--- src/rtl/blake2_sched_pkg.sv ---
// Shared constants for the BLAKE2 F-function round/step sequencer:
// message permutation table, G-position tables, FSM encoding and
// the steps-per-round helper.
package blake2_sched_pkg;

    typedef enum logic [1:0] {
        ST_IDLE = 2'd0,
        ST_RUN  = 2'd1,
        ST_DONE = 2'd2
    } seq_state_e;

    // State-word positions for the eight G calls of a round:
    // entries 0..3 are the columns, 4..7 the diagonals.
    localparam logic [3:0] G_A [0:7] = '{4'd0, 4'd1, 4'd2,  4'd3,  4'd0,  4'd1,  4'd2,  4'd3};
    localparam logic [3:0] G_B [0:7] = '{4'd4, 4'd5, 4'd6,  4'd7,  4'd5,  4'd6,  4'd7,  4'd4};
    localparam logic [3:0] G_C [0:7] = '{4'd8, 4'd9, 4'd10, 4'd11, 4'd10, 4'd11, 4'd8,  4'd9};
    localparam logic [3:0] G_D [0:7] = '{4'd12, 4'd13, 4'd14, 4'd15, 4'd15, 4'd12, 4'd13, 4'd14};

    // Message-word permutation, one row per round (rounds 10/11 reuse rows 0/1).
    localparam logic [3:0] SIGMA [0:9][0:15] = '{
        '{4'h0, 4'h1, 4'h2, 4'h3, 4'h4, 4'h5, 4'h6, 4'h7, 4'h8, 4'h9, 4'ha, 4'hb, 4'hc, 4'hd, 4'he, 4'hf},
        '{4'he, 4'ha, 4'h4, 4'h8, 4'h9, 4'hf, 4'hd, 4'h6, 4'h1, 4'hc, 4'h0, 4'h2, 4'hb, 4'h7, 4'h5, 4'h3},
        '{4'hb, 4'h8, 4'hc, 4'h0, 4'h5, 4'h2, 4'hf, 4'hd, 4'ha, 4'he, 4'h3, 4'h6, 4'h7, 4'h1, 4'h9, 4'h4},
        '{4'h7, 4'h9, 4'h3, 4'h1, 4'hd, 4'hc, 4'hb, 4'he, 4'h2, 4'h6, 4'h5, 4'ha, 4'h4, 4'h0, 4'hf, 4'h8},
        '{4'h9, 4'h0, 4'h5, 4'h7, 4'h2, 4'h4, 4'ha, 4'hf, 4'he, 4'h1, 4'hb, 4'hc, 4'h6, 4'h8, 4'h3, 4'hd},
        '{4'h2, 4'hc, 4'h6, 4'ha, 4'h0, 4'hb, 4'h8, 4'h3, 4'h4, 4'hd, 4'h7, 4'h5, 4'hf, 4'he, 4'h1, 4'h9},
        '{4'hc, 4'h5, 4'h1, 4'hf, 4'he, 4'hd, 4'h4, 4'ha, 4'h0, 4'h7, 4'h6, 4'h3, 4'h9, 4'h2, 4'h8, 4'hb},
        '{4'hd, 4'hb, 4'h7, 4'he, 4'hc, 4'h1, 4'h3, 4'h9, 4'h5, 4'h0, 4'hf, 4'h4, 4'h8, 4'h6, 4'h2, 4'ha},
        '{4'h6, 4'hf, 4'he, 4'h9, 4'hb, 4'h3, 4'h0, 4'h8, 4'hc, 4'h2, 4'hd, 4'h7, 4'h1, 4'h4, 4'ha, 4'h5},
        '{4'ha, 4'h2, 4'h8, 4'h4, 4'h7, 4'h6, 4'h1, 4'h5, 4'hf, 4'hb, 4'h9, 4'he, 4'h3, 4'hc, 4'hd, 4'h0}
    };

    // Steps needed to issue all eight G calls of a round with the given lane count.
    function automatic int steps_per_round(input int lanes);
        if (lanes > 32'sd0) begin
            return 32'sd8 / lanes;
        end else begin
            return 32'sd1;
        end
    endfunction

endpackage

--- src/rtl/g_lane_sel.sv ---
// Combinational selector lookup for one G lane: global G index plus
// permutation row give the four state-word and two message-word indices.
module g_lane_sel
    import blake2_sched_pkg::*;
(
    input  logic [2:0] i_g,
    input  logic [3:0] i_row,
    output logic [3:0] o_a,
    output logic [3:0] o_b,
    output logic [3:0] o_c,
    output logic [3:0] o_d,
    output logic [3:0] o_m0,
    output logic [3:0] o_m1
);

    // Table lookup; rows beyond the permutation table read as zero.
    always_comb begin
        o_a = G_A[i_g];
        o_b = G_B[i_g];
        o_c = G_C[i_g];
        o_d = G_D[i_g];
        if (i_row < 4'd10) begin
            o_m0 = SIGMA[i_row][{i_g, 1'b0}];
            o_m1 = SIGMA[i_row][{i_g, 1'b1}];
        end else begin
            o_m0 = 4'd0;
            o_m1 = 4'd0;
        end
    end

endmodule

--- src/rtl/f_seq.sv ---
// BLAKE2 F round/step sequencer. Walks every round of one compression and
// presents LANES G-operand selector sets per step over valid/ready.
// The bundle for the next (rnd, step) is looked up combinationally and
// captured into the output registers whenever the position advances.
module f_seq
    import blake2_sched_pkg::*;
#(
    parameter int LANES  = 1,
    parameter int ROUNDS = 12
) (
    input  logic               clk,
    input  logic               rst_n,
    input  logic               start,
    input  logic               abort,
    output logic               busy,
    output logic               done,
    output logic               sel_valid,
    input  logic               sel_ready,
    output logic [3:0]         rnd,
    output logic [2:0]         step,
    output logic               last,
    output logic [4*LANES-1:0] a_sel,
    output logic [4*LANES-1:0] b_sel,
    output logic [4*LANES-1:0] c_sel,
    output logic [4*LANES-1:0] d_sel,
    output logic [4*LANES-1:0] m0_sel,
    output logic [4*LANES-1:0] m1_sel
);

    localparam int         W        = 4 * LANES;
    localparam int         S        = steps_per_round(LANES);
    localparam logic [2:0] STEP_MAX = 3'(S - 1);
    localparam logic [3:0] LAST_RND = 4'(ROUNDS - 1);

    localparam logic [1:0] S_IDLE = ST_IDLE;
    localparam logic [1:0] S_RUN  = ST_RUN;
    localparam logic [1:0] S_DONE = ST_DONE;

    generate
        if (!((LANES == 32'sd1) || (LANES == 32'sd2) || (LANES == 32'sd4)) ||
            (ROUNDS < 32'sd1) || (ROUNDS > 32'sd16)) begin : g_bad_cfg
            $fatal(1, "f_seq: LANES must be 1, 2 or 4 and ROUNDS 1..16");
        end
    endgenerate

    logic [1:0]   r_state;
    logic [3:0]   r_rnd;
    logic [2:0]   r_step;
    logic         r_busy, r_done, r_valid, r_last;
    logic [W-1:0] r_a, r_b, r_c, r_d, r_m0, r_m1;

    logic [1:0]   w_nxt_state;
    logic [3:0]   w_nxt_rnd;
    logic [2:0]   w_nxt_step;
    logic         w_nxt_busy, w_nxt_done, w_nxt_valid, w_nxt_last;
    logic         w_load, w_clear;
    logic [3:0]   w_row;
    logic [W-1:0] w_a, w_b, w_c, w_d, w_m0, w_m1;

    // Permutation row for the position being loaded (rounds 10+ wrap).
    assign w_row = (w_nxt_rnd >= 4'd10) ? (w_nxt_rnd - 4'd10) : w_nxt_rnd;

    for (genvar k = 0; k < LANES; k++) begin : g_lane
        logic [2:0] w_g;
        assign w_g = 3'(int'(w_nxt_step) * LANES + k);
        g_lane_sel u_sel (
            .i_g   (w_g),
            .i_row (w_row),
            .o_a   (w_a[4*k+3:4*k]),
            .o_b   (w_b[4*k+3:4*k]),
            .o_c   (w_c[4*k+3:4*k]),
            .o_d   (w_d[4*k+3:4*k]),
            .o_m0  (w_m0[4*k+3:4*k]),
            .o_m1  (w_m1[4*k+3:4*k])
        );
    end

    // Next-state decode: abort wins, then handshake/advance, then start.
    always_comb begin
        w_nxt_state = r_state;
        w_nxt_rnd   = r_rnd;
        w_nxt_step  = r_step;
        w_nxt_busy  = r_busy;
        w_nxt_valid = r_valid;
        w_nxt_done  = 1'b0;
        w_load      = 1'b0;
        w_clear     = 1'b0;
        if (abort) begin
            w_nxt_state = S_IDLE;
            w_nxt_rnd   = 4'd0;
            w_nxt_step  = 3'd0;
            w_nxt_busy  = 1'b0;
            w_nxt_valid = 1'b0;
            w_clear     = 1'b1;
        end else begin
            case (r_state)
                S_RUN: begin
                    if (sel_ready) begin
                        if (r_last) begin
                            w_nxt_state = S_DONE;
                            w_nxt_rnd   = 4'd0;
                            w_nxt_step  = 3'd0;
                            w_nxt_busy  = 1'b0;
                            w_nxt_valid = 1'b0;
                            w_nxt_done  = 1'b1;
                            w_clear     = 1'b1;
                        end else if (r_step == STEP_MAX) begin
                            w_nxt_step = 3'd0;
                            w_nxt_rnd  = r_rnd + 4'd1;
                            w_load     = 1'b1;
                        end else begin
                            w_nxt_step = r_step + 3'd1;
                            w_load     = 1'b1;
                        end
                    end else begin
                        w_load = 1'b0;
                    end
                end
                S_IDLE, S_DONE: begin
                    if (start) begin
                        w_nxt_state = S_RUN;
                        w_nxt_rnd   = 4'd0;
                        w_nxt_step  = 3'd0;
                        w_nxt_busy  = 1'b1;
                        w_nxt_valid = 1'b1;
                        w_load      = 1'b1;
                    end else begin
                        w_nxt_state = S_IDLE;
                        w_nxt_rnd   = 4'd0;
                        w_nxt_step  = 3'd0;
                        w_nxt_busy  = 1'b0;
                        w_nxt_valid = 1'b0;
                        w_clear     = 1'b1;
                    end
                end
                default: begin
                    w_nxt_state = S_IDLE;
                    w_nxt_rnd   = 4'd0;
                    w_nxt_step  = 3'd0;
                    w_nxt_busy  = 1'b0;
                    w_nxt_valid = 1'b0;
                    w_clear     = 1'b1;
                end
            endcase
        end
        if (w_load) begin
            w_nxt_last = (w_nxt_rnd == LAST_RND) && (w_nxt_step == STEP_MAX);
        end else if (w_clear) begin
            w_nxt_last = 1'b0;
        end else begin
            w_nxt_last = r_last;
        end
    end

    // Control and position registers.
    always_ff @(posedge clk or negedge rst_n) begin
        if (!rst_n) begin
            r_state <= S_IDLE;
            r_rnd   <= 4'd0;
            r_step  <= 3'd0;
            r_busy  <= 1'b0;
            r_done  <= 1'b0;
            r_valid <= 1'b0;
            r_last  <= 1'b0;
        end else begin
            r_state <= w_nxt_state;
            r_rnd   <= w_nxt_rnd;
            r_step  <= w_nxt_step;
            r_busy  <= w_nxt_busy;
            r_done  <= w_nxt_done;
            r_valid <= w_nxt_valid;
            r_last  <= w_nxt_last;
        end
    end

    // Selector bundle registers: load on advance, clear on leaving RUN, else hold.
    always_ff @(posedge clk or negedge rst_n) begin
        if (!rst_n) begin
            r_a  <= {W{1'b0}};
            r_b  <= {W{1'b0}};
            r_c  <= {W{1'b0}};
            r_d  <= {W{1'b0}};
            r_m0 <= {W{1'b0}};
            r_m1 <= {W{1'b0}};
        end else if (w_load) begin
            r_a  <= w_a;
            r_b  <= w_b;
            r_c  <= w_c;
            r_d  <= w_d;
            r_m0 <= w_m0;
            r_m1 <= w_m1;
        end else if (w_clear) begin
            r_a  <= {W{1'b0}};
            r_b  <= {W{1'b0}};
            r_c  <= {W{1'b0}};
            r_d  <= {W{1'b0}};
            r_m0 <= {W{1'b0}};
            r_m1 <= {W{1'b0}};
        end else begin
            r_a  <= r_a;
            r_b  <= r_b;
            r_c  <= r_c;
            r_d  <= r_d;
            r_m0 <= r_m0;
            r_m1 <= r_m1;
        end
    end

    assign busy      = r_busy;
    assign done      = r_done;
    assign sel_valid = r_valid;
    assign rnd       = r_rnd;
    assign step      = r_step;
    assign last      = r_last;
    assign a_sel     = r_a;
    assign b_sel     = r_b;
    assign c_sel     = r_c;
    assign d_sel     = r_d;
    assign m0_sel    = r_m0;
    assign m1_sel    = r_m1;

endmodule

--- config.mk ---
export PLATFORM = ihp-sg13g2
export DESIGN_NAME = f_seq
export DESIGN_NICKNAME = d
export VERILOG_FILES = /design/src/rtl/blake2_sched_pkg.sv /design/src/rtl/g_lane_sel.sv /design/src/rtl/f_seq.sv
export SDC_FILE = /design/constraint.sdc
export NUM_CORES = 1
export LEC_CHECK = 0
export BUFFER_PORTS_ARGS = -buffer_cell sg13g2_buf_2
export CORE_MARGIN = 20
export CORE_UTILIZATION = 62
export CTS_BUF_LIST = sg13g2_buf_4 sg13g2_buf_8 sg13g2_buf_16
export DETAILED_ROUTE_END_ITERATION = 10
export GPL_TIMING_DRIVEN = 0
export MAX_ROUTING_LAYER = Metal4
export PLACE_DENSITY = 0.83
export SYNTH_ARGS = -nofsm -noshare
export SYNTH_HDL_FRONTEND = slang
export SYNTH_SLANG_ARGS = --single-unit
export TNS_END_PERCENT = 20
--- constraint.sdc ---
create_clock -name clk -period 2.1 [get_ports clk]
set_clock_uncertainty 0.15 [all_clocks]
set_input_delay 0.63 -clock clk [delete_from_list [all_inputs] [get_ports clk]]
set_output_delay 0.63 -clock clk [all_outputs]
set_load 0.005 [all_outputs]
---- After elaboration in Yosys (flattened, before gate mapping) ----
Memories as Yosys holds them, arrays and structs flattened.
Index checks and enable logic that the tools add are counted.
W data, S select, Z words.
storage, ports and cells
  memories kept ........................... 5
  memory bits (read-only) ................. 1152
  flip-flop bits (word level) ............. 36
  word-level logic and storage cells ...... 101
  bits of input ports ..................... 5
cells by class
  muxes and demuxes ....................... 59
  $lt $le $gt $ge ......................... 6
  bitwise logic cells ..................... 4
  add/subtract/negate cells ............... 3
  eq/ne operators ......................... 7
  reductions and logical operators ........ 5
memory list
  memory            words  width  rd ports  clocked after memory_dff  write ports  RTL line          RTL
  (name not given)  16     64     1         0                         0            g_lane_sel.sv:23  o_m0 = SIGMA[i_row][{i_g, 1'b0}];
  (name not given)  8      4      1         0                         0            g_lane_sel.sv:20  o_c = G_C[i_g];
  (name not given)  8      4      1         0                         0            g_lane_sel.sv:19  o_b = G_B[i_g];
  (name not given)  8      4      1         0                         0            g_lane_sel.sv:21  o_d = G_D[i_g];
  (name not given)  8      4      1         0                         0            g_lane_sel.sv:18  o_a = G_A[i_g];
operator list
  operator               number
  $mux W64               2
  $mux W4                27
  $bmux W4 S4            2
  $mux W1                16
  $ge A5 B5 Y1 const B   3
  $mux W3                5
  $not A4 Y5             3
  $ge A4 B4 Y1 const B   2
  $eq A3 B3 Y1 const B   2
  $mux W2                3
  $ne A3 B3 Y1 const B   2
  $pmux W1 S2            3
  $add A4 B1 Y4 const B  1
  $eq A4 B4 Y1 const B   1
  $lt A4 B4 Y1 const B   1
  $not A3 Y4             1
  $pmux W2 S2            1
  $sub A4 B4 Y4 const B  1
  $add A3 B1 Y3 const B  1
  $eq A2 B1 Y1 const B   1
  $eq A2 B2 Y1 const B   1
  $logic_not A2 Y1       1
  $reduce_and A2 Y1      1
  $reduce_bool A2 Y1     1
  other kinds (2)        2

---- Logic depth before layout (Yosys ltp) ----
Gate-level depths: netlist of run 1.
  depth after elaboration ................. 17
  mapped depth ............................ 12
  depth with buffers taken out ............ 8

---- Cells and area by module ----
A second synthesis of run 1 with hierarchy kept.
second synthesis, totals
  cells, all modules ...................... 414
  area total of the unflattened synthesis .. 5778.5 µm²
modules (own cells, without submodules)
  module      times used  cells each  area an instance (µm²)  sequential area each (µm²)
  f_seq       1           149         3082.7                  1714.6
  g_lane_sel  1           265         2695.9                  0.0

---- Least setup slack after synthesis of run 1 ----
No wires, ideal clock.
  kind .................................... input port to flip-flop
  start point ............................. input sel_ready
  end point ............................... register r_m1[1] (netlist: m1_sel[1])
  stages .................................. 12
  setup slack ............................. 121 ps
  data arrival time ....................... 1690 ps
  setup time .............................. 139 ps
  path buffers ............................ 4
  path through ............................ buf_8 -> and4_1 -> buf_8 -> xnor2_1 -> buf_4 -> nand2_2 -> inv_4 -> buf_8 -> a22oi_1 -> a21oi_1 -> a221oi_1 -> a221oi_1
between the ends
  longest elaborated chain between the ends .. 14
  elaborated cells on any way between the ends .. 27
  those cells by class .................... add/sub: 1; order compare: 2; mux: 20; bitwise: 2; reduce/logical: 1; memory: 1
ends and longest elaborated chain
  item                                                  RTL line          RTL
  from (decl)                                           f_seq.sv:18       input logic sel_ready,
  $mux W4 (*)                                           f_seq.sv:98       if (sel_ready) begin
  $mux W4 (*)                                           --
  $mux W4 (*)                                           f_seq.sv:88       if (abort) begin
  $sub A4 B4 Y4 / $ge A4 B4 Y1 (equally long branches)  f_seq.sv:61       assign w_row = (w_nxt_rnd >= 4'd10) ? (w_nxt_rnd - 4'd10) : w_nxt_rnd;
  $mux W4 (*)                                           f_seq.sv:61
  net g_lane[0].u_sel.i_row[0]                          g_lane_sel.sv:7   input logic [3:0] i_row,
  $not A4 Y5 (implied by the code)                      g_lane_sel.sv:24  o_m1 = SIGMA[i_row][{i_g, 1'b1}];
  $mem_v2 Z16 W64                                       --
  $mux W64 (implied by the code) (2 in a row)           g_lane_sel.sv:24
  $bmux W4 S4                                           g_lane_sel.sv:24
  $mux W4 (implied by the code) (2 in a row)            g_lane_sel.sv:24
  $mux W4 (*)                                           g_lane_sel.sv:22  if (i_row < 4'd10) begin
  $mux W4 (*)                                           f_seq.sv:185      end else if (w_load) begin
  to (signal assigned)                                  f_seq.sv:184      r_m1 <= {W{1'b0}};
  to (signal assigned)                                  f_seq.sv:191      r_m1 <= w_m1;
  to (signal assigned)                                  f_seq.sv:198      r_m1 <= {W{1'b0}};
  to (decl)                                             f_seq.sv:50       logic [W-1:0] r_a, r_b, r_c, r_d, r_m0, r_m1;
Mark *: on every way through the listed nets, which the timed path passes. The rest lies on a longest branch. The select of a mux whose other input is x is not followed.
A chain may end at the register's enable or synchronous reset.

---- Worst setup path in the final report of run 1 ----
  start point ............................. input sel_ready
  end point ............................... register r_m0[0] (netlist: m0_sel[0])
between the ends
  longest elaborated chain between the ends .. 14
  elaborated cells on any way between the ends .. 27
  those cells by class .................... add/sub: 1; order compare: 2; mux: 20; bitwise: 2; reduce/logical: 1; memory: 1
ends and longest elaborated chain
  item                                                  RTL line          RTL
  $mux W4                                               f_seq.sv:98
  $mux W4                                               --
  $mux W4                                               f_seq.sv:88
  $sub A4 B4 Y4 / $ge A4 B4 Y1 (equally long branches)  f_seq.sv:61
  $mux W4                                               f_seq.sv:61
  $not A4 Y5 (implied by the code)                      g_lane_sel.sv:23
  $mem_v2 Z16 W64                                       --
  $mux W64 (2 in a row)                                 --
  $bmux W4 S4                                           g_lane_sel.sv:23
  $mux W4 (implied by the code) (2 in a row)            g_lane_sel.sv:23
  $mux W4                                               g_lane_sel.sv:22
  $mux W4                                               f_seq.sv:185
  to (signal assigned)                                  f_seq.sv:183      r_m0 <= {W{1'b0}};
  to (signal assigned)                                  f_seq.sv:190      r_m0 <= w_m0;
  to (signal assigned)                                  f_seq.sv:197      r_m0 <= {W{1'b0}};
  to (decl)                                             f_seq.sv:50
Parallel ways exist; a longest one is shown, timed or not. The select of a mux whose other input is x is not followed.

==> results of run 1 <==
## kinds of logic (layout without fill, tap and decap cells)
group,Yosys count,in the layout
xor gates and xnor gates,15,15
buffers and inverters,75,210
other,1,4
AOI/OAI and AO/OA,153,153
DFF,26,26
muxes,6,6
and+or+nand+nor,218,218
## Yosys cell counts (17+ instances only)
master and n:
buf_1 24, o21ai_1 54, a22oi_1 19, a221oi_1 23, nand3_1 35, nand2_1 42, dfrbpq_1 26, buf_4 17
nor3_1 21, nor2_1 40, a21oi_1 43
## repair_timing
action,4_1_cts,5_1_grt
pin swaps,21,21
endpoints found under the setup margin,11,9
setup buffers,15,30
gates resized for setup,52,42
## flip-flops by register name, summed over array words and instances, names as in the netlist
register   flops
r_state        1
sel_valid      1
last           1
m1_sel         4
a_sel          1
done           1
b_sel          1
m0_sel         4
c_sel          2
rnd            4
d_sel          3
step           3
## metal layers
metal / GRT usage / share of wire / vias up / wire length [um]
Metal1: - / - / 2064 / -
Metal2: 0.319 / 0.36 / 2208 / 7920
Metal3: 0.210 / 0.43 / 817 / 9450
Metal4: 0.0289 / 0.21 / 0 / 4650
Metal5: - / 0 / - / 0
## area by class of cell
class	count	area, um2	area share
flip-flops and latches	26	1270	0.163
clock inverters	2	10.9	0.00139
plain buffers	66	943	0.121
multi-input cells	392	4010	0.512
inverters	9	67.1	0.00858
repair buffers	128	1420	0.181
tie cells	4	29.0	0.00371
clock buffers	5	72.6	0.00928
## final timing paths
path	endpoint	slack, ns	from
max in group asynchronous	last$_DFFE_PN0P_	0.32	rst_n
min in group asynchronous	m1_sel[2]$_DFFE_PN0P_	0.64	rst_n
min	c_sel[1]$_DFFE_PN0P_	0.15	c_sel[1]$_DFFE_PN0P_
max	m0_sel[0]$_DFFE_PN0P_	-0.11	sel_ready
max reg2reg	m0_sel[0]$_DFFE_PN0P_	-0.05	rnd[0]$_DFF_PN0_
min reg2reg	c_sel[1]$_DFFE_PN0P_	0.15	c_sel[1]$_DFFE_PN0P_
## cells in the final DEF, fill, tap and decap left out, drive strengths merged
cell / instances
nand2b: 9
nand2: 46
or3: 5
mux2: 6
nand4: 14
a21o: 14
xor2: 2
xnor2: 13
tielo: 4
nand3b: 3
a22oi: 19
and3: 5
a221oi: 23
and2: 12
inv: 11
and4: 6
nor3: 21
nor2b: 8
or2: 3
dfrbpq: 26
a21oi: 43
nor4: 6
nand3: 35
o21ai: 54
nor2: 43
buf: 199
or4: 2
## power by group through the flow
stage	sequential (mW)	clock, mW	combinational, mW
floorplan	0.707	0	0.0819
global placement	0.707	0	0.139
detailed placement	0.708	0	0.150
CTS	0.698	0.206	0.158
global route	0.699	0.221	0.185
finish	0.698	0.205	0.177
## per-stage QoR
step | power (mW) | hold WS [ns] | setup slack, ns | util | cells
finish | 1.08 | 0.148 | -0.110 | 0.837 | 632
global route | 1.11 | 0.176 | -0.105 | 0.837 | 632
CTS | 1.06 | 0.151 | -0.00192 | 0.778 | 603
detailed placement | 0.857 | 0.137 | -0.760 | 0.727 | 581
global placement | 0.846 | 0.130 | -0.186 | 0.688 | 531
floorplan | 0.789 | 0.131 | 0.121 | - | 497
## critical path, cell delays in order
cell      delay, ns
buf_16         0.06
buf_16         0.07
nand4_1        0.04
buf_2          0.12
buf_2          0.11
o21ai_1        0.09
a221oi_1       0.43
and3_1         0.23
nor4_1         0.06
nor3_1         0.16
or3_1          0.14
==> results, run 1 <==
- In the global route stage, overall resource usage came out at 0.188.
- The internal power of the cells totals 0.855 mW.
- 40 I/O pins were placed.
- The count of pins over their slew limit is 0.
- The count of buffers from port buffering is 34.
- The number of violations reported at the end of detailed-routing iteration 0 is 986.
- The worst-skew pair later-pin latency is 0.20 ns.
- Of the total power, the share spent switching nets is 0.209.
- Sorting the synthesized cells by area gives the leading types as dfrbpq_1, o21ai_1, a21oi_1.
- The worst pin sits at a relative slew slack of 0.813.
- Entering global routing, the biggest net connects 9 pins.
- The biggest area consumer among synthesized cells is dfrbpq_1.
- The cell count of the worst hold path is 2.
- Counting flops and latches in the post-synthesis netlist gives 26.
- The number of distinct standard cells referenced by the synthesized netlist is 37.
- Counting along the longest clock path gives a buffer depth of 2.
- The xor-xnor portion of the synthesized cell area is 0.0357.
- The HPWL after detailed placement is 14600 um.
- The count of maximum capacitance violations is 0.
- Dividing the detail-routed via count by the number of cells gives 8.05.
- The area after detailed placement is 0.00679 mm2.
- The TritonCTS sink count is 26.
- Of the total power, registers draw 0.646.
- The data arrival time at the worst-slack endpoint is 2.14 ns.
- The die span in x is 139 um.
- The via count of the first global-routing pass is 4312.
- CTS built an H-tree with a depth of 2.
- The effective utilization at floorplan is 0.653.
- The number of instances in the synthesized netlist is 494.
- Once routing completed, OpenROAD measured the worst setup slack at -0.110 ns.
- The share of the synthesized area in the top cell type is 0.209.
- The cell count of the worst reg-to-reg path is 10.
- After the last flow step, the layout net total stands at 637.
- The power density over cell area is 138 mW/mm2.
- The analysis attributes to net switching a power of 0.226 mW.
- The tree is rooted in a buf_4.
- At the end of routability-driven placement, the weighted congestion stood at 0.696.
- The detailed-route wire length per cell is 34.8 um.
- The clock transition time at the flip-flop clock pins of the worst setup and hold paths is 0.05 ns.
- The top fanout value on the critical path is 8.
- The die is 139 um tall.
- TritonCTS built the clock tree.
- The share of synthesized cell area in and, or, nand and nor gates is 0.328.
- The final cell area excluding filler cells is 0.00782 mm2.
- The via count is 5089.
- The final antenna diode count is 0.
- Setup repair after global routing could not meet its margin everywhere.
- In this run the cell area of the synthesized design comes to 0.00610 mm2.
- From synthesis to final layout, the design area changed by 28.3%.
- The worst setup path is captured at a register.
- The checks that failed: setup timing.
- In the routed design, unresolved DRC markers number 0.
- The count of nets left with antenna violations after detail routing is 0.
- For this run, the register share of the synthesized area comes to 0.209.
- The worst setup path is launched from an input port.
- The portion of synthesized area spent on multiplexers is 0.0179.
- The final clock period utilization by the worst path is 1.05.
- The analysis attributes to cell leakage a power of 169 nW.
- The clock share of power is 0.190.
- VDD sags by at most 2800 uV.
- For this run, the number of Yosys warnings is 1.
- The layout has 352 filler cells.
- The area enclosed by the die boundary is 0.0194 mm2.
- The number of iterations in the first detailed-routing pass is 8.
- The worst path in the final design needs a cycle of 2.21 ns, including I/O delays and setup.
- The worst hold-check path type is reg2reg.
- The combinational fraction of design power is 0.164.
- For this run the aggregate overflow at the end of global routing stands at 0.
- The per-instance average area after synthesis is 12.3 um2.
- Of the cells placed in the final design, the portion with a size suffix greater than 1 is 0.250.
- After synthesis, the largest family of logic cells by area is simple AND/OR/NAND/NOR gates.
- At the pin with the least slew margin, the transition time is 0.469 ns.
- The initial antenna violation count is 0.
- Summed over all layers, the routed wires come to 22000 um.
- The final number of hold-violating endpoints came to 0.
- The flow ran to the end, but the final reports show violations.
- The worst setup path is of the in2reg kind.
- The number of max-fanout violations in the final report is 0.
- The number of buffers created by CTS is 5.
- The count of endpoints failing setup in the final report is 7.
- The most used flip-flop cell after synthesis is dfrbpq_1.
- The initialized floorplan defines 25 standard-cell rows.
- The final total negative setup slack is -0.419 ns.
- The achievable frequency is 452 MHz.
- The total core area is 0.00934 mm2.
- The required time of the worst setup path is 2.03 ns.
- The area fraction in compound gates after synthesis is 0.262.
- During tapcell insertion the tool placed 0 well taps.
- The first global-routing pass estimated 29900 um of wire.
- The hold-fix buffer count after cts is 0.
No activity file was read; power rests on OpenSTA's default activity.
==> run 2, diff against run 1 <==
--- a/config.mk
+++ b/config.mk
@@ -6,7 +6,6 @@
 export NUM_CORES = 1
 export LEC_CHECK = 0
 export BUFFER_PORTS_ARGS = -buffer_cell sg13g2_buf_2
-export CORE_MARGIN = 20
 export CORE_UTILIZATION = 62
 export CTS_BUF_LIST = sg13g2_buf_4 sg13g2_buf_8 sg13g2_buf_16
 export DETAILED_ROUTE_END_ITERATION = 10
==> run 2 against run 1 <==
The run still ends with setup timing unresolved; routed wire length is 5.1% lower; power increased by 0.15%; utilization down 0.16 points; design area down 0.19%; combinational power about the same; count of clock-buffer cells in the layout unchanged; global-route usage increased by 1.3 points; sequential power about the same; clock power grew 2%; critical path type unchanged; critical endpoint unchanged; highest routed layer unchanged.
==> results, run 2 (synthesis results as in run 1) <==
- The hold-fix buffer count after cts was 0 (unchanged).
- The post-route minimum period was 2.14 ns (-0.0744 ns).
- The overall routing resource usage is 0.201 (+0.0128).
- The CTS tree is done.
- The top fanout value on the critical path was 8 (unchanged).
- The pin count of the biggest net entering global routing came to 9 (unchanged).
- The net count reported at finish is 639 (+0.31%).
- The switching portion of total power is 0.209 (+0.000294).
- The detailed-route wire length per cell is 33.0 um (-5.4%).
- The via count is 4977 (-2.2%).
- The share of post-route cells with drive strength above 1 was 0.237 (-0.0134).
- The TritonCTS sink count came to 26 (unchanged).
- The power density over cell area is 139 mW/mm2 (+0.34%).
- Setup repair after global routing could not meet its margin everywhere.
- The area enclosed by the die boundary is 0.0180 mm2 (-7.1%).
- The clock share of power is 0.193 (+0.003).
- The setup path with the least slack is of type in2reg.
- The number of violations reported at the end of detailed-routing iteration 0 is 784 (-20%).
- The final total power is 1.08 mW (+0.15%).
- The final clock period utilization by the worst path is 1.02 (-0.0354).
- The number of max-fanout violations in the final report is 0 (unchanged).
- The count of pins over their slew limit came to 0 (unchanged).
- The worst-skew pair later-pin latency is 0.20 ns (about the same).
- The count of buffers from port buffering is 34 (unchanged).
- The final-layout fill cell count is 374 (+6.3%).
- The initial antenna violation count is 0 (unchanged).
- The slack of the worst reg-to-reg path is -0.02 ns (+0.03 ns).
- The tightest hold margin was 0.164 ns (+0.0152 ns).
- The y dimension of the die was 134 um (-3.6%).
- The final antenna diode count is 0 (unchanged).
- The final setup slack of the worst path is -0.0357 ns (+0.0744 ns).
- The library cell used most frequently in the layout, excluding fill and tap cells, is buf_1.
- The relative contribution of sequential cells to total power is 0.645 (about the same).
- Leaving out fill and tap cells, the most frequent cells in the layout are buf_1, buf_2, o21ai_1.
- The final standard cell utilization of the core is 0.836 (-0.00155).
- The area after detailed placement was 0.00679 mm2 (unchanged).
- The global-route wire length before repair came to 29400 um (-1.7%).
- The checks that failed: setup timing.
- The remaining max-slew budget at the tightest pin is 0.821 (+0.00752).
- The number of rows in the core area came to 25 (unchanged).
- The run finished, with violations left.
- The leakage dissipation is 165 nW (-2.3%).
- The total number of H-tree levels is 2 (unchanged).
- The number of iterations in the first detailed-routing pass is 5 (-3).
- The detailed-route DRC error count came to 0 (unchanged).
- The achievable frequency is 468 MHz (+3.5%).
- From synthesis to final layout, the design area changed by 28.0%.
- The number of top-level pins is 40 (unchanged).
- The number of well taps came to 0 (unchanged).
- The count of nets left with antenna violations after detail routing was 0 (unchanged).
- The root buffer cell is buf_4.
- The via count of the first global-routing pass is 4355 (+1.0%).
- The required time of the worst setup path is 2.04 ns (about the same).
- The largest vdd supply drop is 2300 uV (-18%).
- The worst hold path belongs to the class reg2reg.
- The via density per instance came to 7.85 (-2.5%).
- The total core area is 0.00934 mm2 (unchanged).
- Walking the worst path, the cells encountered are buf_16 > buf_16 > nand4_1 > buf_2 > buf_8 > o21ai_1 > a221oi_1 > and3_1 > nor4_1 > nor3_1 > or3_1.
- The largest incremental delay on the critical path is 0.41 ns (-0.02 ns).
- The worst setup path is launched from an input port.
- The final number of hold-violating endpoints was 0 (unchanged).
- The count of endpoints failing setup in the final report came to 3 (-4).
- The combinational fraction of design power came to 0.162 (-0.002).
- The number of buffers on the longest clock path is 2 (unchanged).
- The final cell area excluding filler cells is 0.00781 mm2 (-0.19%).
- For this design, the slowest cell found on the critical path is a221oi_1.
- The kind of end point of the critical path is a register.
- The HPWL after detailed placement came to 14300 um (-2.0%).
- The effective utilization at floorplan is 0.653 (unchanged).
- The internal power contribution was 0.856 mW (+0.11%).
- The detailed-route wire length was 20900 um (-5.1%).
- The routability congestion estimate is 0.717 (+2.9%).
- The cell type with the highest occurrence count on the critical path is buf_16.
- The data arrival time at the worst-slack endpoint is 2.08 ns (-0.06 ns).
- The die span in x is 134 um (-3.6%).
- The switching power was 0.226 mW (+0.29%).
- The count of maximum capacitance violations was 0 (unchanged).
- The slew at the pin with the worst max-slew slack is 0.450 ns (-0.0189 ns).
- The residual overflow from global routing is 0 (unchanged).
- The number of buffers created by CTS came to 5 (unchanged).
- The clock transition time at the flip-flop clock pins of the worst setup and hold paths is 0.06 ns (about the same).
[run 2: final timing paths]
| check | cells past startpoint | to | from |
|---|---|---|---|
| worst max register to register | 13 | m1_sel[1]$_DFFE_PN0P_ | rnd[0]$_DFF_PN0_ |
| worst min register to register | 2 | c_sel[0]$_DFFE_PN0P_ | c_sel[0]$_DFFE_PN0P_ |
| worst max-delay path | 11 | m0_sel[0]$_DFFE_PN0P_ | sel_ready |
| worst min-delay path | 2 | c_sel[0]$_DFFE_PN0P_ | c_sel[0]$_DFFE_PN0P_ |
| min in group asynchronous | 2 | m1_sel[2]$_DFFE_PN0P_ | rst_n |
| max in group asynchronous | 5 | last$_DFFE_PN0P_ | rst_n |
[run 2: worst max-delay path, delay by kind of cell]
family | cells | cell delay, ns
AO/OA/AOI/OAI | 2 | 0.48
buffers and inverters | 4 | 0.34
AND/OR/NAND/NOR | 5 | 0.62
[run 2: area by class of cell]
cell class,instances,area (um2),area share
clock inverter,2,10.9,0.00139
multi-input combinational,392,3990,0.511
buffer,65,931,0.119
timing repair buffer,131,1440,0.184
inverter,9,61.7,0.00790
clock buffer,5,72.6,0.00930
tie,4,29.0,0.00372
sequential,26,1270,0.163
[run 2: timing repair]
item,CTS,global route
setup buffers,25,22
setup endpoints to repair,11,9
gates cloned,0,0
resized for setup,48,39
pin swaps,25,27
[run 2: per-stage QoR]
step	worst slack, ns	std cells	setup TNS, ns
after floorplan	0.121	497	0
after global placement	-0.181	531	-1.03
after detailed placement	-0.760	581	-7.56
after CTS	-0.0111	613	-0.0204
after global routing	-0.0967	634	-0.439
final	-0.0357	634	-0.0904
[run 2: per-layer routing]
layer   vias to the layer above  global-route usage  wire length, um
Metal1                     2065                   -                -
Metal2                     2217               0.340             7970
Metal4                        0              0.0266             3750
Metal3                      695               0.229             9180
Metal5                        -                   -                0
[run 2: power groups by stage]
stage               Clock, mW  Sequential (mW)  Combinational (mW)
floorplan                   0            0.707              0.0819
global placement            0            0.707               0.139
detailed placement          0            0.708               0.150
CTS                     0.205            0.698               0.158
global route            0.226            0.699               0.185
finish                  0.209            0.698               0.175
==> run 3, diff against run 2 <==
--- a/config.mk
+++ b/config.mk
@@ -9,7 +9,6 @@
 export CORE_UTILIZATION = 62
 export CTS_BUF_LIST = sg13g2_buf_4 sg13g2_buf_8 sg13g2_buf_16
 export DETAILED_ROUTE_END_ITERATION = 10
-export GPL_TIMING_DRIVEN = 0
 export MAX_ROUTING_LAYER = Metal4
 export PLACE_DENSITY = 0.83
 export SYNTH_ARGS = -nofsm -noshare
==> run 3 against run 2 <==
The flow now finishes without violations; sequential power barely moved; power is 2.6% lower; critical path depth is 2 lower.
==> results, run 3 (synthesis results as in run 1) <==
- The residual overflow from global routing is 0 (unchanged).
- The leakage dissipation is 189 nW (+15%).
- The y dimension of the die is 134 um (unchanged).
- The final antenna diode count came to 0 (unchanged).
- The TritonCTS sink count is 26 (unchanged).
- The top fanout value on the critical path is 7 (-1).
- The routability congestion estimate is 0.753 (+5.1%).
- The final clock period utilization by the worst path is 0.983 (-0.0336).
- The achievable frequency is 484 MHz (+3.4%).
- The net count reported at finish is 631 (-1.3%).
- The pin count of the biggest net entering global routing came to 9 (unchanged).
- The routed length on Metal2 was 7280 um (-8.5%).
- The global-route wire length before repair came to 26700 um (-9.1%).
- In the layout the commonest cells are buf_1, buf_2, o21ai_1.
- Leaving out fill and tap cells, the most frequent cell in the layout is buf_1.
- The number of buffers on the longest clock path is 2 (unchanged).
- The detailed-route wire length per cell is 27.2 um (-17%).
- The via count of the first global-routing pass came to 4127 (-5.2%).
- The CTS tree is done.
- The final setup slack of the worst path is 0.0349 ns (+0.0706 ns).
- The number of buffers created by CTS is 5 (unchanged).
- The initial antenna violation count was 0 (unchanged).
- The length of routed Metal4 wiring is 2170 um (-42%).
- The data arrival time at the worst-slack endpoint is 2.00 ns (-0.08 ns).
- The final number of hold-violating endpoints is 0 (unchanged).
- The number of cells in the finished layout apart from fillers came to 626 (-1.3%).
- The effective utilization at floorplan is 0.653 (unchanged).
- The power density over cell area is 151 mW/mm2 (+8.9%).
- The HPWL after detailed placement was 13900 um (-2.7%).
- The number of post-CTS setup repair buffers is 0 (-100%).
- The total core area came to 0.00934 mm2 (unchanged).
- The count of endpoints failing setup in the final report is 0 (-3).
- The number of max-fanout violations in the final report is 0 (unchanged).
- The required time of the worst setup path is 2.03 ns (about the same).
- The via count is 4528 (-9.0%).
- The slew at the pin with the worst max-slew slack is 0.333 ns (-0.117 ns).
- The critical path is of the in2reg type.
- The final-layout fill cell count came to 448 (+20%).
- The share of post-route cells with drive strength above 1 was 0.149 (-0.0880).
- The count of buffers from port buffering is 35 (+2.9%).
- The final total negative setup slack came to 0 ns (+0.0904 ns).
- The kind of end point of the critical path is a register.
- The final total power is 1.05 mW (-2.6%).
- The area after detailed placement is 0.00689 mm2 (+1.4%).
- The cell total after placement is 619 (+6.5%).
- The detailed-route DRC error count is 0 (unchanged).
- The count of pins over their slew limit is 0 (unchanged).
- The number of iterations in the first detailed-routing pass is 5 (unchanged).
- The path class of the tightest hold or removal check is reg2reg.
- The cell count of the worst hold path is 2 (unchanged).
- The worst-skew pair later-pin latency is 0.20 ns (about the same).
- The largest vdd supply drop is 3350 uV (+46%).
- The number of well taps was 0 (unchanged).
- The flow ran to the end, and the final reports show no timing, DRC or antenna violations.
- The final cell area excluding filler cells is 0.00698 mm2 (-11%).
- The sort of element at the start of the critical path is an input port.
- The detailed-route wire length is 17100 um (-18%).
- The area enclosed by the die boundary was 0.0180 mm2 (unchanged).
- The number of rows in the core area came to 25 (unchanged).
- The count of maximum capacitance violations is 0 (unchanged).
- The synthesis-to-finish area growth is 14.5%.
- The detailed-routed wire length on Metal3 is 7600 um (-17%).
- The total number of H-tree levels is 2 (unchanged).
- The root buffer cell is buf_4.
- The overall routing resource usage is 0.180 (-0.0210).
- The post-route minimum period is 2.07 ns (-0.0706 ns).
- The number of top-level pins is 40 (unchanged).
- The number of violations reported at the end of detailed-routing iteration 0 is 498 (-36%).
- The cell count of the worst reg-to-reg path came to 8 (-5).
- The via density per instance came to 7.23 (-7.9%).
- The pre-CTS setup slack is -0.112 ns (+0.647 ns).
- The hold-fix buffer count after cts is 0 (unchanged).
- The die span in x is 134 um (unchanged).
- The clock transition time at the flip-flop clock pins of the worst setup and hold paths was 0.06 ns (about the same).
- The count of nets left with antenna violations after detail routing is 0 (unchanged).
- The remaining max-slew budget at the tightest pin is 0.867 (+0.0467).
[run 3: cell count changes in the layout (fill, tap and decap cells not counted), moves of 4 or more]
cell,delta
buf_2,-5
a21oi_2,-4
buf_4,-18
buf_16,-9
buf_1,+38
a21oi_1,+4
buf_8,-14
[run 3: worst paths after layout]
path	from	endpoint	slack (ns)
worst max register to register	step[1]$_DFF_PN0_	m0_sel[3]$_DFFE_PN0P_	0.19
worst min-delay path	b_sel[1]$_DFFE_PN0P_	b_sel[1]$_DFFE_PN0P_	0.17
max in group asynchronous	rst_n	last$_DFFE_PN0P_	0.88
worst max-delay path	sel_ready	m0_sel[3]$_DFFE_PN0P_	0.03
min in group asynchronous	rst_n	m1_sel[2]$_DFFE_PN0P_	0.51
worst min register to register	b_sel[1]$_DFFE_PN0P_	b_sel[1]$_DFFE_PN0P_	0.17
[run 3: layout make-up]
type | count | area (um2) | share of cell area
clock buffer | 5 | 72.6 | 0.0104
inverter | 9 | 61.7 | 0.00884
clock inverter | 2 | 10.9 | 0.00156
sequential | 26 | 1270 | 0.182
timing repair buffer | 188 | 1600 | 0.229
multi-input combinational | 392 | 3930 | 0.563
tie | 4 | 29.0 | 0.00416
[run 3: critical path, cell delays in order]
cell and delay [ns]:
buf_2 0.07, and4_2 0.21, buf_2 0.14, a21oi_1 0.10
o21ai_1 0.23, mux2_1 0.23, a221oi_1 0.17, or4_1 0.13
nand4_1 0.11
[run 3: stage by stage]
| step | util | hold slack, ns |
|---|---|---|
| 2_1_floorplan | - | 0.131 |
| 3_3_place_gp | 0.737 | 0.129 |
| 3_5_place_dp | 0.737 | 0.148 |
| 4_1_cts | 0.746 | 0.165 |
| 5_1_grt | 0.747 | 0.186 |
| 6_report | 0.747 | 0.165 |
[run 3: report_power, final]
part | internal [mW] | switching [mW] | total, mW
Sequential | 0.689 | 0.00978 | 0.699
Clock | 0.0913 | 0.119 | 0.210
Combinational | 0.0577 | 0.0866 | 0.144
Total | 0.838 | 0.215 | 1.05
[run 3: what timing repair did]
action                                 CTS  global route
resized for setup                        0             4
endpoints found under the hold margin    0             0
setup endpoints to repair                0             4
[run 3: layer usage]
layer   vias to the layer above  share of wire  GRT usage
Metal2                     2033           0.43      0.322
Metal4                        0           0.13     0.0115
Metal3                      435           0.45      0.201
Metal5                        -              0          -
Metal1                     2060              -          -
